## config.mk

```make
export PLATFORM = asap7
export DESIGN_NAME = dfe_cfg_sequencer_flat
export DESIGN_NICKNAME = d
export VERILOG_FILES = /design/src/rtl/dfe_cfg_sequencer_pkg.sv /design/src/rtl/dfe_cfg_sequencer_if.sv /design/src/rtl/dfe_cfg_sequencer_coeff_bank.sv /design/src/rtl/dfe_cfg_sequencer.sv /design/src/flat_wrapper.sv
export SDC_FILE = /design/constraint.sdc
export NUM_CORES = 2
export LEC_CHECK = 0
export BUFFER_PORTS_ARGS = -buffer_cell BUFx2_ASAP7_75t_R
export CAP_MARGIN = 0
export CORE_UTILIZATION = 60
export CORNER = BC
export CTS_CLUSTER_DIAMETER = 40
export DETAILED_ROUTE_END_ITERATION = 8
export PLACE_DENSITY = 0.83
export SYNTH_ARGS = -nofsm -noshare
export SYNTH_HDL_FRONTEND = slang
export SYNTH_SLANG_ARGS = --single-unit
```

## constraint.sdc

```tcl
# times in ps, capacitances in fF
create_clock -name clk -period 303 [get_ports clk]
set_clock_uncertainty 10 [all_clocks]
set_input_delay 30.3 -clock clk [delete_from_list [all_inputs] [get_ports clk]]
set_output_delay 30.3 -clock clk [all_outputs]
set_load 1 [all_outputs]
```

## src/rtl/dfe_cfg_sequencer_pkg.sv

```systemverilog
// Address map, CTRL word layout and FSM state type shared by the DFE configuration sequencer.
package dfe_cfg_pkg;

  localparam int ADDR_W     = 7;
  localparam int FRAC_BASE  = 0;
  localparam int FRAC_DEPTH = 72;
  localparam int IIR_DEPTH  = 5;
  localparam int IIR1_BASE  = FRAC_BASE + FRAC_DEPTH;
  localparam int IIR2_BASE  = IIR1_BASE + IIR_DEPTH;
  localparam int IIR24_BASE = IIR2_BASE + IIR_DEPTH;
  localparam int CTRL_ADDR  = IIR24_BASE + IIR_DEPTH;

  // CTRL word bit positions; the decimation factor field starts at CTRL_DEC_LSB
  localparam int CTRL_FRAC_BYP  = 0;
  localparam int CTRL_IIR5M_BYP = 1;
  localparam int CTRL_IIR24_BYP = 2;
  localparam int CTRL_CIC_BYP   = 3;
  localparam int CTRL_DEC_LSB   = 4;

  typedef enum logic [1:0] {
    IDLE,
    PENDING,
    APPLY,
    DONE
  } cfg_state_e;

  function automatic logic addr_mapped(input logic [ADDR_W-1:0] addr);
    return int'(addr) <= CTRL_ADDR;
  endfunction

endpackage

```

## src/rtl/dfe_cfg_sequencer_if.sv

```systemverilog
// Valid/ready configuration write port with commit request.
interface dfe_cfg_sequencer_if #(
  parameter int COEFF_WIDTH = 20
) ();
  import dfe_cfg_pkg::*;

  logic                   cfg_valid;
  logic                   cfg_ready;
  logic [ADDR_W-1:0]      cfg_addr;
  logic [COEFF_WIDTH-1:0] cfg_data;
  logic                   cfg_commit;

  modport master (output cfg_valid, cfg_addr, cfg_data, cfg_commit, input cfg_ready);
  modport slave  (input cfg_valid, cfg_addr, cfg_data, cfg_commit, output cfg_ready);

endinterface

```

## src/rtl/dfe_cfg_sequencer_coeff_bank.sv

```systemverilog
// One coefficient bank: staging words, dirty flag, and output words loaded on apply.
module cfg_coeff_bank
  import dfe_cfg_pkg::*;
#(
  parameter int COEFF_WIDTH = 20,
  parameter int DEPTH       = 5,
  parameter int BASE        = 0
) (
  input  logic                          clk,
  input  logic                          rst_n,
  input  logic                          wr_i,
  input  logic [ADDR_W-1:0]             addr_i,
  input  logic [COEFF_WIDTH-1:0]        data_i,
  input  logic                          apply_i,
  output logic                          wr_en_o,
  output logic signed [COEFF_WIDTH-1:0] coeff_o [DEPTH]
);

  logic signed [COEFF_WIDTH-1:0] stage_q [DEPTH];
  logic signed [COEFF_WIDTH-1:0] out_q   [DEPTH];
  logic                          dirty_q;
  logic                          wr_en_q;
  logic                          hit;
  logic [ADDR_W-1:0]             offset;

  assign offset = addr_i - ADDR_W'(BASE);
  assign hit    = wr_i && (int'(addr_i) >= BASE) && (int'(addr_i) < BASE + DEPTH);

  // NOTE: these arrays are plain flops rather than a RAM, so they can and do take the async reset.
  always_ff @(posedge clk or negedge rst_n) begin
    if (!rst_n) begin
      for (int k = 0; k < DEPTH; k++) begin
        stage_q[k] <= '0;
        out_q[k]   <= '0;
      end
      dirty_q <= 1'b0;
      wr_en_q <= 1'b0;
    end else begin
      // NOTE: non-blocking, so the apply below copies the staging values from before this edge.
      wr_en_q <= apply_i && dirty_q;
      if (apply_i && dirty_q) begin
        for (int k = 0; k < DEPTH; k++) out_q[k] <= stage_q[k];
        dirty_q <= 1'b0;
      end
      if (hit) begin
        for (int k = 0; k < DEPTH; k++) begin
          if (offset == ADDR_W'(k)) stage_q[k] <= data_i;
        end
        dirty_q <= 1'b1;
      end
    end
  end

  assign wr_en_o = wr_en_q;
  assign coeff_o = out_q;

endmodule

```

## src/rtl/dfe_cfg_sequencer.sv

```systemverilog
// Stages DFE coefficient/control writes and applies all dirty banks in one cycle inside a core input gap.
module dfe_cfg_sequencer
  import dfe_cfg_pkg::*;
#(
  parameter int COEFF_WIDTH = 20,
  parameter int N_TAP       = 72,
  parameter int COEFF_DEPTH = 5,
  parameter int DEC_WIDTH   = 4,
  parameter int GAP_TIMEOUT = 64
) (
  input  logic                          clk,
  input  logic                          rst_n,
  dfe_cfg_sequencer_if.slave            cfg,
  input  logic                          core_valid_in,
  output logic                          commit_done,
  output logic                          commit_late,
  output logic                          addr_err,
  output logic signed [COEFF_WIDTH-1:0] frac_coeff     [N_TAP],
  output logic signed [COEFF_WIDTH-1:0] iir_coeff_1m   [COEFF_DEPTH],
  output logic signed [COEFF_WIDTH-1:0] iir_coeff_2m   [COEFF_DEPTH],
  output logic signed [COEFF_WIDTH-1:0] iir_coeff_2_4m [COEFF_DEPTH],
  output logic                          frac_wr_en,
  output logic                          iir_wr_en_1m,
  output logic                          iir_wr_en_2m,
  output logic                          iir_wr_en_2_4m,
  output logic                          frac_bypass,
  output logic                          iir_bypass_5m,
  output logic                          iir_bypass_2_4m,
  output logic                          cic_bypass,
  output logic [DEC_WIDTH:0]            cic_dec_factor
);

  localparam int GAP_W  = $clog2(GAP_TIMEOUT + 1);
  localparam int DEC_W  = DEC_WIDTH + 1;
  localparam int CTRL_W = CTRL_DEC_LSB + DEC_W;

  cfg_state_e       state_q;
  logic [GAP_W-1:0] gap_cnt_q;
  logic             ready_q;
  logic             done_q;
  logic             late_q;
  logic             addr_err_q;

  logic             wr_acc;
  logic             commit_acc;
  logic             apply_go;

  assign wr_acc     = cfg.cfg_valid && ready_q;
  assign commit_acc = cfg.cfg_commit && ready_q;
  // Leave PENDING on the first idle core cycle, or force it once the gap budget is spent
  assign apply_go   = (state_q == PENDING) &&
                      (!core_valid_in || (gap_cnt_q == GAP_W'(GAP_TIMEOUT - 1)));

  always_ff @(posedge clk or negedge rst_n) begin
    if (!rst_n) begin
      state_q    <= IDLE;
      gap_cnt_q  <= '0;
      ready_q    <= 1'b1;
      done_q     <= 1'b0;
      late_q     <= 1'b0;
      addr_err_q <= 1'b0;
    end else begin
      case (state_q)
        IDLE: begin
          if (commit_acc) begin
            state_q   <= PENDING;
            ready_q   <= 1'b0;
            gap_cnt_q <= '0;
            late_q    <= 1'b0;
          end
        end
        PENDING: begin
          if (apply_go) begin
            state_q <= APPLY;
            late_q  <= core_valid_in;
          end else begin
            gap_cnt_q <= gap_cnt_q + 1'b1;
          end
        end
        APPLY: begin
          state_q <= DONE;
          done_q  <= 1'b1;
        end
        DONE: begin
          state_q <= IDLE;
          done_q  <= 1'b0;
          ready_q <= 1'b1;
        end
        default: state_q <= IDLE;
      endcase

      // A bad write in the commit cycle itself stays reported for the next round
      if (commit_acc) addr_err_q <= 1'b0;
      if (wr_acc && !addr_mapped(cfg.cfg_addr)) addr_err_q <= 1'b1;
    end
  end

  assign cfg.cfg_ready = ready_q;
  assign commit_done   = done_q;
  assign commit_late   = late_q;
  assign addr_err      = addr_err_q;

  logic [CTRL_W-1:0] ctrl_stage_q;
  logic              ctrl_dirty_q;
  logic              frac_byp_q;
  logic              iir5m_byp_q;
  logic              iir24_byp_q;
  logic              cic_byp_q;
  logic [DEC_W-1:0]  dec_q;
  logic [DEC_W-1:0]  dec_staged;

  assign dec_staged = ctrl_stage_q[CTRL_DEC_LSB +: DEC_W];

  always_ff @(posedge clk or negedge rst_n) begin
    if (!rst_n) begin
      ctrl_stage_q <= '0;
      ctrl_dirty_q <= 1'b0;
      frac_byp_q   <= 1'b1;
      iir5m_byp_q  <= 1'b1;
      iir24_byp_q  <= 1'b1;
      cic_byp_q    <= 1'b1;
      dec_q        <= DEC_W'(1);
    end else begin
      if (wr_acc && (int'(cfg.cfg_addr) == CTRL_ADDR)) begin
        ctrl_stage_q <= cfg.cfg_data[CTRL_W-1:0];
        ctrl_dirty_q <= 1'b1;
      end
      if (apply_go && ctrl_dirty_q) begin
        frac_byp_q   <= ctrl_stage_q[CTRL_FRAC_BYP];
        iir5m_byp_q  <= ctrl_stage_q[CTRL_IIR5M_BYP];
        iir24_byp_q  <= ctrl_stage_q[CTRL_IIR24_BYP];
        cic_byp_q    <= ctrl_stage_q[CTRL_CIC_BYP];
        // A zero decimation factor would stall the CIC, so it becomes 1
        dec_q        <= (dec_staged == '0) ? DEC_W'(1) : dec_staged;
        ctrl_dirty_q <= 1'b0;
      end
    end
  end

  assign frac_bypass     = frac_byp_q;
  assign iir_bypass_5m   = iir5m_byp_q;
  assign iir_bypass_2_4m = iir24_byp_q;
  assign cic_bypass      = cic_byp_q;
  assign cic_dec_factor  = dec_q;

  cfg_coeff_bank #(.COEFF_WIDTH(COEFF_WIDTH), .DEPTH(N_TAP), .BASE(FRAC_BASE)) u_frac (
    .clk(clk), .rst_n(rst_n), .wr_i(wr_acc), .addr_i(cfg.cfg_addr), .data_i(cfg.cfg_data),
    .apply_i(apply_go), .wr_en_o(frac_wr_en), .coeff_o(frac_coeff)
  );

  cfg_coeff_bank #(.COEFF_WIDTH(COEFF_WIDTH), .DEPTH(COEFF_DEPTH), .BASE(IIR1_BASE)) u_iir_1m (
    .clk(clk), .rst_n(rst_n), .wr_i(wr_acc), .addr_i(cfg.cfg_addr), .data_i(cfg.cfg_data),
    .apply_i(apply_go), .wr_en_o(iir_wr_en_1m), .coeff_o(iir_coeff_1m)
  );

  cfg_coeff_bank #(.COEFF_WIDTH(COEFF_WIDTH), .DEPTH(COEFF_DEPTH), .BASE(IIR2_BASE)) u_iir_2m (
    .clk(clk), .rst_n(rst_n), .wr_i(wr_acc), .addr_i(cfg.cfg_addr), .data_i(cfg.cfg_data),
    .apply_i(apply_go), .wr_en_o(iir_wr_en_2m), .coeff_o(iir_coeff_2m)
  );

  cfg_coeff_bank #(.COEFF_WIDTH(COEFF_WIDTH), .DEPTH(COEFF_DEPTH), .BASE(IIR24_BASE)) u_iir_2_4m (
    .clk(clk), .rst_n(rst_n), .wr_i(wr_acc), .addr_i(cfg.cfg_addr), .data_i(cfg.cfg_data),
    .apply_i(apply_go), .wr_en_o(iir_wr_en_2_4m), .coeff_o(iir_coeff_2_4m)
  );

endmodule

```

## src/flat_wrapper.sv

```systemverilog
// flat-port wrapper written by rule: the top's interface ports become plain ports
module dfe_cfg_sequencer_flat import dfe_cfg_pkg::*;
#(
  parameter int COEFF_WIDTH = 20,
  parameter int N_TAP       = 72,
  parameter int COEFF_DEPTH = 5,
  parameter int DEC_WIDTH   = 4,
  parameter int GAP_TIMEOUT = 64
)
  (clk, rst_n, core_valid_in, commit_done, commit_late, addr_err, frac_coeff, iir_coeff_1m, iir_coeff_2m, iir_coeff_2_4m, frac_wr_en, iir_wr_en_1m, iir_wr_en_2m, iir_wr_en_2_4m, frac_bypass, iir_bypass_5m, iir_bypass_2_4m, cic_bypass, cic_dec_factor, cfg_cfg_valid, cfg_cfg_addr, cfg_cfg_data, cfg_cfg_commit, cfg_cfg_ready);
  dfe_cfg_sequencer_if #(.COEFF_WIDTH(COEFF_WIDTH)) cfg_i ();
  input  logic clk;
  input  logic rst_n;
  input  logic core_valid_in;
  output logic commit_done;
  output logic commit_late;
  output logic addr_err;
  output logic signed [COEFF_WIDTH-1:0] frac_coeff[N_TAP];
  output logic signed [COEFF_WIDTH-1:0] iir_coeff_1m[COEFF_DEPTH];
  output logic signed [COEFF_WIDTH-1:0] iir_coeff_2m[COEFF_DEPTH];
  output logic signed [COEFF_WIDTH-1:0] iir_coeff_2_4m[COEFF_DEPTH];
  output logic frac_wr_en;
  output logic iir_wr_en_1m;
  output logic iir_wr_en_2m;
  output logic iir_wr_en_2_4m;
  output logic frac_bypass;
  output logic iir_bypass_5m;
  output logic iir_bypass_2_4m;
  output logic cic_bypass;
  output logic [DEC_WIDTH:0] cic_dec_factor;
  input wire logic [$bits(cfg_i.cfg_valid)-1:0] cfg_cfg_valid;
  input wire logic [$bits(cfg_i.cfg_addr)-1:0] cfg_cfg_addr;
  input wire logic [$bits(cfg_i.cfg_data)-1:0] cfg_cfg_data;
  input wire logic [$bits(cfg_i.cfg_commit)-1:0] cfg_cfg_commit;
  output wire logic [$bits(cfg_i.cfg_ready)-1:0] cfg_cfg_ready;
  assign cfg_i.cfg_valid = cfg_cfg_valid;
  assign cfg_i.cfg_addr = cfg_cfg_addr;
  assign cfg_i.cfg_data = cfg_cfg_data;
  assign cfg_i.cfg_commit = cfg_cfg_commit;
  assign cfg_cfg_ready = cfg_i.cfg_ready;
  dfe_cfg_sequencer #(.COEFF_WIDTH(COEFF_WIDTH), .N_TAP(N_TAP), .COEFF_DEPTH(COEFF_DEPTH), .DEC_WIDTH(DEC_WIDTH), .GAP_TIMEOUT(GAP_TIMEOUT)) u_core (.clk(clk), .rst_n(rst_n), .cfg(cfg_i), .core_valid_in(core_valid_in), .commit_done(commit_done), .commit_late(commit_late), .addr_err(addr_err), .frac_coeff(frac_coeff), .iir_coeff_1m(iir_coeff_1m), .iir_coeff_2m(iir_coeff_2m), .iir_coeff_2_4m(iir_coeff_2_4m), .frac_wr_en(frac_wr_en), .iir_wr_en_1m(iir_wr_en_1m), .iir_wr_en_2m(iir_wr_en_2m), .iir_wr_en_2_4m(iir_wr_en_2_4m), .frac_bypass(frac_bypass), .iir_bypass_5m(iir_bypass_5m), .iir_bypass_2_4m(iir_bypass_2_4m), .cic_bypass(cic_bypass), .cic_dec_factor(cic_dec_factor));
endmodule
```

==> run metrics <==
hold violation count in the final report 0; initial core utilization 0.6019; Pwr Density 22040 nW/um2; fraction of final layout cells sized beyond drive strength 1 0.2620; number of placed cells counting well taps 20595; cell area after synthesis 2325 um2; violation count after the first detailed-route iteration 6383; Mean Syn Cell Area 0.1537 um2; M3 routed WL 32.94 mm; CTS tree done; slowest stage cell, crit path DFFASRHQNx1_ASAP7_75t_R; Crit Path Max Fanout 34; max-slew violations 0; final clock period utilization by the worst path 1.026; pre-CTS setup slack 21.41 ps; worst hold slack across all endpoints 15.98 ps; All-Layer GR Usage 0.1964; number of antenna cells inserted 0; startpoint of the worst setup timing path u_core.gap_cnt_q[4]; wire length on M2 17.63 mm; sum of M4 wire segment lengths after detailed routing 16.30 mm; violated checks setup timing; number of global-route vias before repair 145389; area grow syn2layout 17.10%; die height 64.25 um; arrival time worst endpoint 394 ps; level count of the clock H-tree 4; setup repair after global routing missed its margin false; die area 4129 um2; pin slew with the least headroom to its limit 285.3 ps; total number of clock tree sinks 3520; clock latency at the later pin of the worst-skew pair 106 ps; final antenna-violating net count 0; Worst R2R Start u_core.gap_cnt_q[4]; category of the most critical setup path register to register; clock slew seen by the registers of the worst setup and hold paths 20 ps; core occupancy in the finished layout 0.7049; path class of the lowest-slack min-delay path primary input to register; wirelength, routed 70.17 mm; DRC Markers 0; Via density 8.108; share of the yosys chip area belonging to registers 0.5738; commonest non-fill, non-tap cells in the layout 3520 x DFFASRHQNx1_ASAP7_75t_R, 3520 x TIEHIx1_ASAP7_75t_R, 3048 x INVx1_ASAP7_75t_R; placement row count 230; number of clock buffers inserted by TritonCTS 173; number of optimization iterations in the first detailed-route pass 5; post-DR wirelength/cell 3.331 um; GR Overflow Total 0; count of fill cells added during filler insertion 17421; fin worst setup slack -7.824 ps; capturing element type of the critical path register; clock period minus final worst setup slack 310.8 ps; register bit count reported by yosys 3520; worst r2r dst u_core.u_iir_2m.coeff_o[3]; number of nets in the layout 20273; Worst path max stage delay 45 ps; destination of the worst hold path u_core.u_iir_2_4m.stage_q[85]; Die Width 64.25 um; post-CTS setup-driven buffer insertion count 0; RePlAce Congestion 0.6373; Max-Cap Viols 0; IO Count 1789; cell count after synthesis 15132; f_max 3217 MHz; Top Family by Delay on Critical Path buffers and inverters; number of buffers on the longest clock path 4; Post-DP HPWL 50.19 mm; CP Data Required Time 386 ps; Cell Chain, Critical Path OR5x1, OA31x2, BUFx3, NOR2x2, BUFx6f, BUFx3, BUFx6f, AOI22x1; Final Non-Filler Cells 21065; min-delay src cfg_cfg_data[5]; run status finished with violations; unique cell type count in the Yosys netlist 31; worst hold stages 6; largest net degree at the start of global routing 129; highest ir drop seen on vdd 9.316 mV; core area 3863 um2; wire length of the first global-routing pass 98.27 mm; via count 170794; clock root cell BUFx16f_ASAP7_75t_R; reg2reg setup slack -8 ps; sum of internal, switching and leakage power 60010 uW; Critical Path Source Type register; slew margin rel. 0.1085; total number of yosys warnings 1; final setup vio count 19; Buf/Inv on CP 4; cell count of the worst reg-to-reg path 8; Static Leakage 1.435 uW; number of I/O port buffers 1788
state kept, by name (all words and copies together) (netlist names), 2 cells and up:
name	flops
u_core.u_iir_2_4m.coeff_o	100
u_core.u_iir_2_4m.stage_q	100
u_core.u_iir_1m.stage_q	100
u_core.u_iir_1m.coeff_o	100
u_core.state_q	2
u_core.u_frac.coeff_o	1440
u_core.u_iir_2m.coeff_o	100
u_core.u_iir_2m.stage_q	100
u_core.cic_dec_factor	5
u_core.ctrl_stage_q	9
u_core.gap_cnt_q	7
u_core.u_frac.stage_q	1440
report_power, final:
| group | internal (uW) | switching [uW] | leakage [uW] |
|---|---|---|---|
| sequential | 20600 | 4160 | 0.409 |
| combinational | 9340 | 10800 | 0.932 |
| clock | 8760 | 6320 | 0.0938 |
cell usage after synthesis:
cell type,n,area share
TIEHIx1_ASAP7_75t_R,1,0.000019
INVx1_ASAP7_75t_R,3052,0.057
OR5x1_ASAP7_75t_R,4,0.00020
BUFx3_ASAP7_75t_R,95,0.0036
AOI21x1_ASAP7_75t_R,282,0.014
OA211x2_ASAP7_75t_R,2,0.00010
DFFASRHQNx1_ASAP7_75t_R,3520,0.57
AND5x1_ASAP7_75t_R,6,0.00030
NOR2x1_ASAP7_75t_R,57,0.0021
NOR3x1_ASAP7_75t_R,1,0.000069
OA21x2_ASAP7_75t_R,423,0.019
AOI22x1_ASAP7_75t_R,1751,0.11
OR4x1_ASAP7_75t_R,75,0.0033
BUFx4_ASAP7_75t_R,3,0.00013
AO211x2_ASAP7_75t_R,2,0.00020
BUFx4f_ASAP7_75t_R,10,0.00050
BUFx6f_ASAP7_75t_R,33,0.0021
AND3x1_ASAP7_75t_R,1026,0.039
OR2x2_ASAP7_75t_R,30,0.0011
AND2x2_ASAP7_75t_R,1769,0.067
BUFx10_ASAP7_75t_R,1,0.000088
BUFx2_ASAP7_75t_R,1205,0.038
AO21x1_ASAP7_75t_R,1378,0.052
OAI21x1_ASAP7_75t_R,102,0.0051
OR3x1_ASAP7_75t_R,150,0.0056
BUFx12f_ASAP7_75t_R,11,0.0012
AO32x1_ASAP7_75t_R,6,0.00030
AND4x1_ASAP7_75t_R,13,0.00057
NAND2x1_ASAP7_75t_R,121,0.0046
OA31x2_ASAP7_75t_R,2,0.00019
NAND3x1_ASAP7_75t_R,1,0.000069
through the flow:
| step | instance area, um2 | TNS, ps |
|---|---|---|
| floorplan | 2479 | 0 |
| global route | 2723 | 0 |
| CTS | 2723 | 0 |
| finish | 2723 | -72.33 |
| detailed placement | 2617 | 0 |
| global placement | 2617 | 0 |
cell type report:
type / instances / area, um2 / share of cell area
sequential: 3520 / 1334 / 0.4900
multi-input combinational: 7201 / 753.0 / 0.2765
timing repair buffer: 2773 / 233.5 / 0.08575
tie: 3520 / 154.0 / 0.05654
inverter: 3052 / 133.6 / 0.04905
clock buffer: 262 / 88.21 / 0.03239
tap: 692 / 20.18 / 0.007410
clock inverter: 45 / 6.269 / 0.002302
timing repair:
item | CTS | global route
gates resized for setup | 0 | 1
endpoints found under the setup margin | 0 | 2
endpoints found under the hold margin | 3635 | 0
hold buffers | 163 | 0
worst register-to-register path: cells and delay by family (launching register included):
kind            cells  stage delay (ps)
compound gates      2               87
buf+inv             4               99
flops               1               45
simple gates        2               57
logic make-up (layout without fill, tap and decap cells):
logic type,count (synthesis),count (layout),share of synthesized area
AOI/OAI and AO/OA,3948,3948,0.2002
buffers and inverters,4410,6132,0.1028
DFF,3520,3520,0.5738
other,1,3520,0.00001881
and+or+nand+nor,3253,3253,0.1231
routing by layer:
layer | share of wire | GRT usage | up-vias
M1 | - | - | 54914
M2 | 0.25 | 0.4337 | 92272
M3 | 0.47 | 0.3795 | 21356
M4 | 0.23 | 0.1155 | 2178
M5 | 0.046 | 0.05130 | 68
M6 | 0.0010 | 0.0008186 | 6
M7 | 0.000071 | 0 | -
worst max path at each step:
| stage | end | slack, ps | cells after the start |
|---|---|---|---|
| finish | u_core.u_iir_2m.coeff_o[3] | -8 | 8 |
| global route | u_core.u_iir_2m.coeff_o[5] | 0.4 | 8 |
| CTS | u_core.u_frac.coeff_o[309] | 14 | 8 |
| detailed placement | u_core.u_frac.stage_q[331] | 21 | 7 |
| global placement | u_core.u_frac.stage_q[331] | 23 | 7 |
| floorplan | u_core.u_frac.coeff_o[1241] | 45 | 8 |
Note: power is estimated with default switching activity, not from simulation.
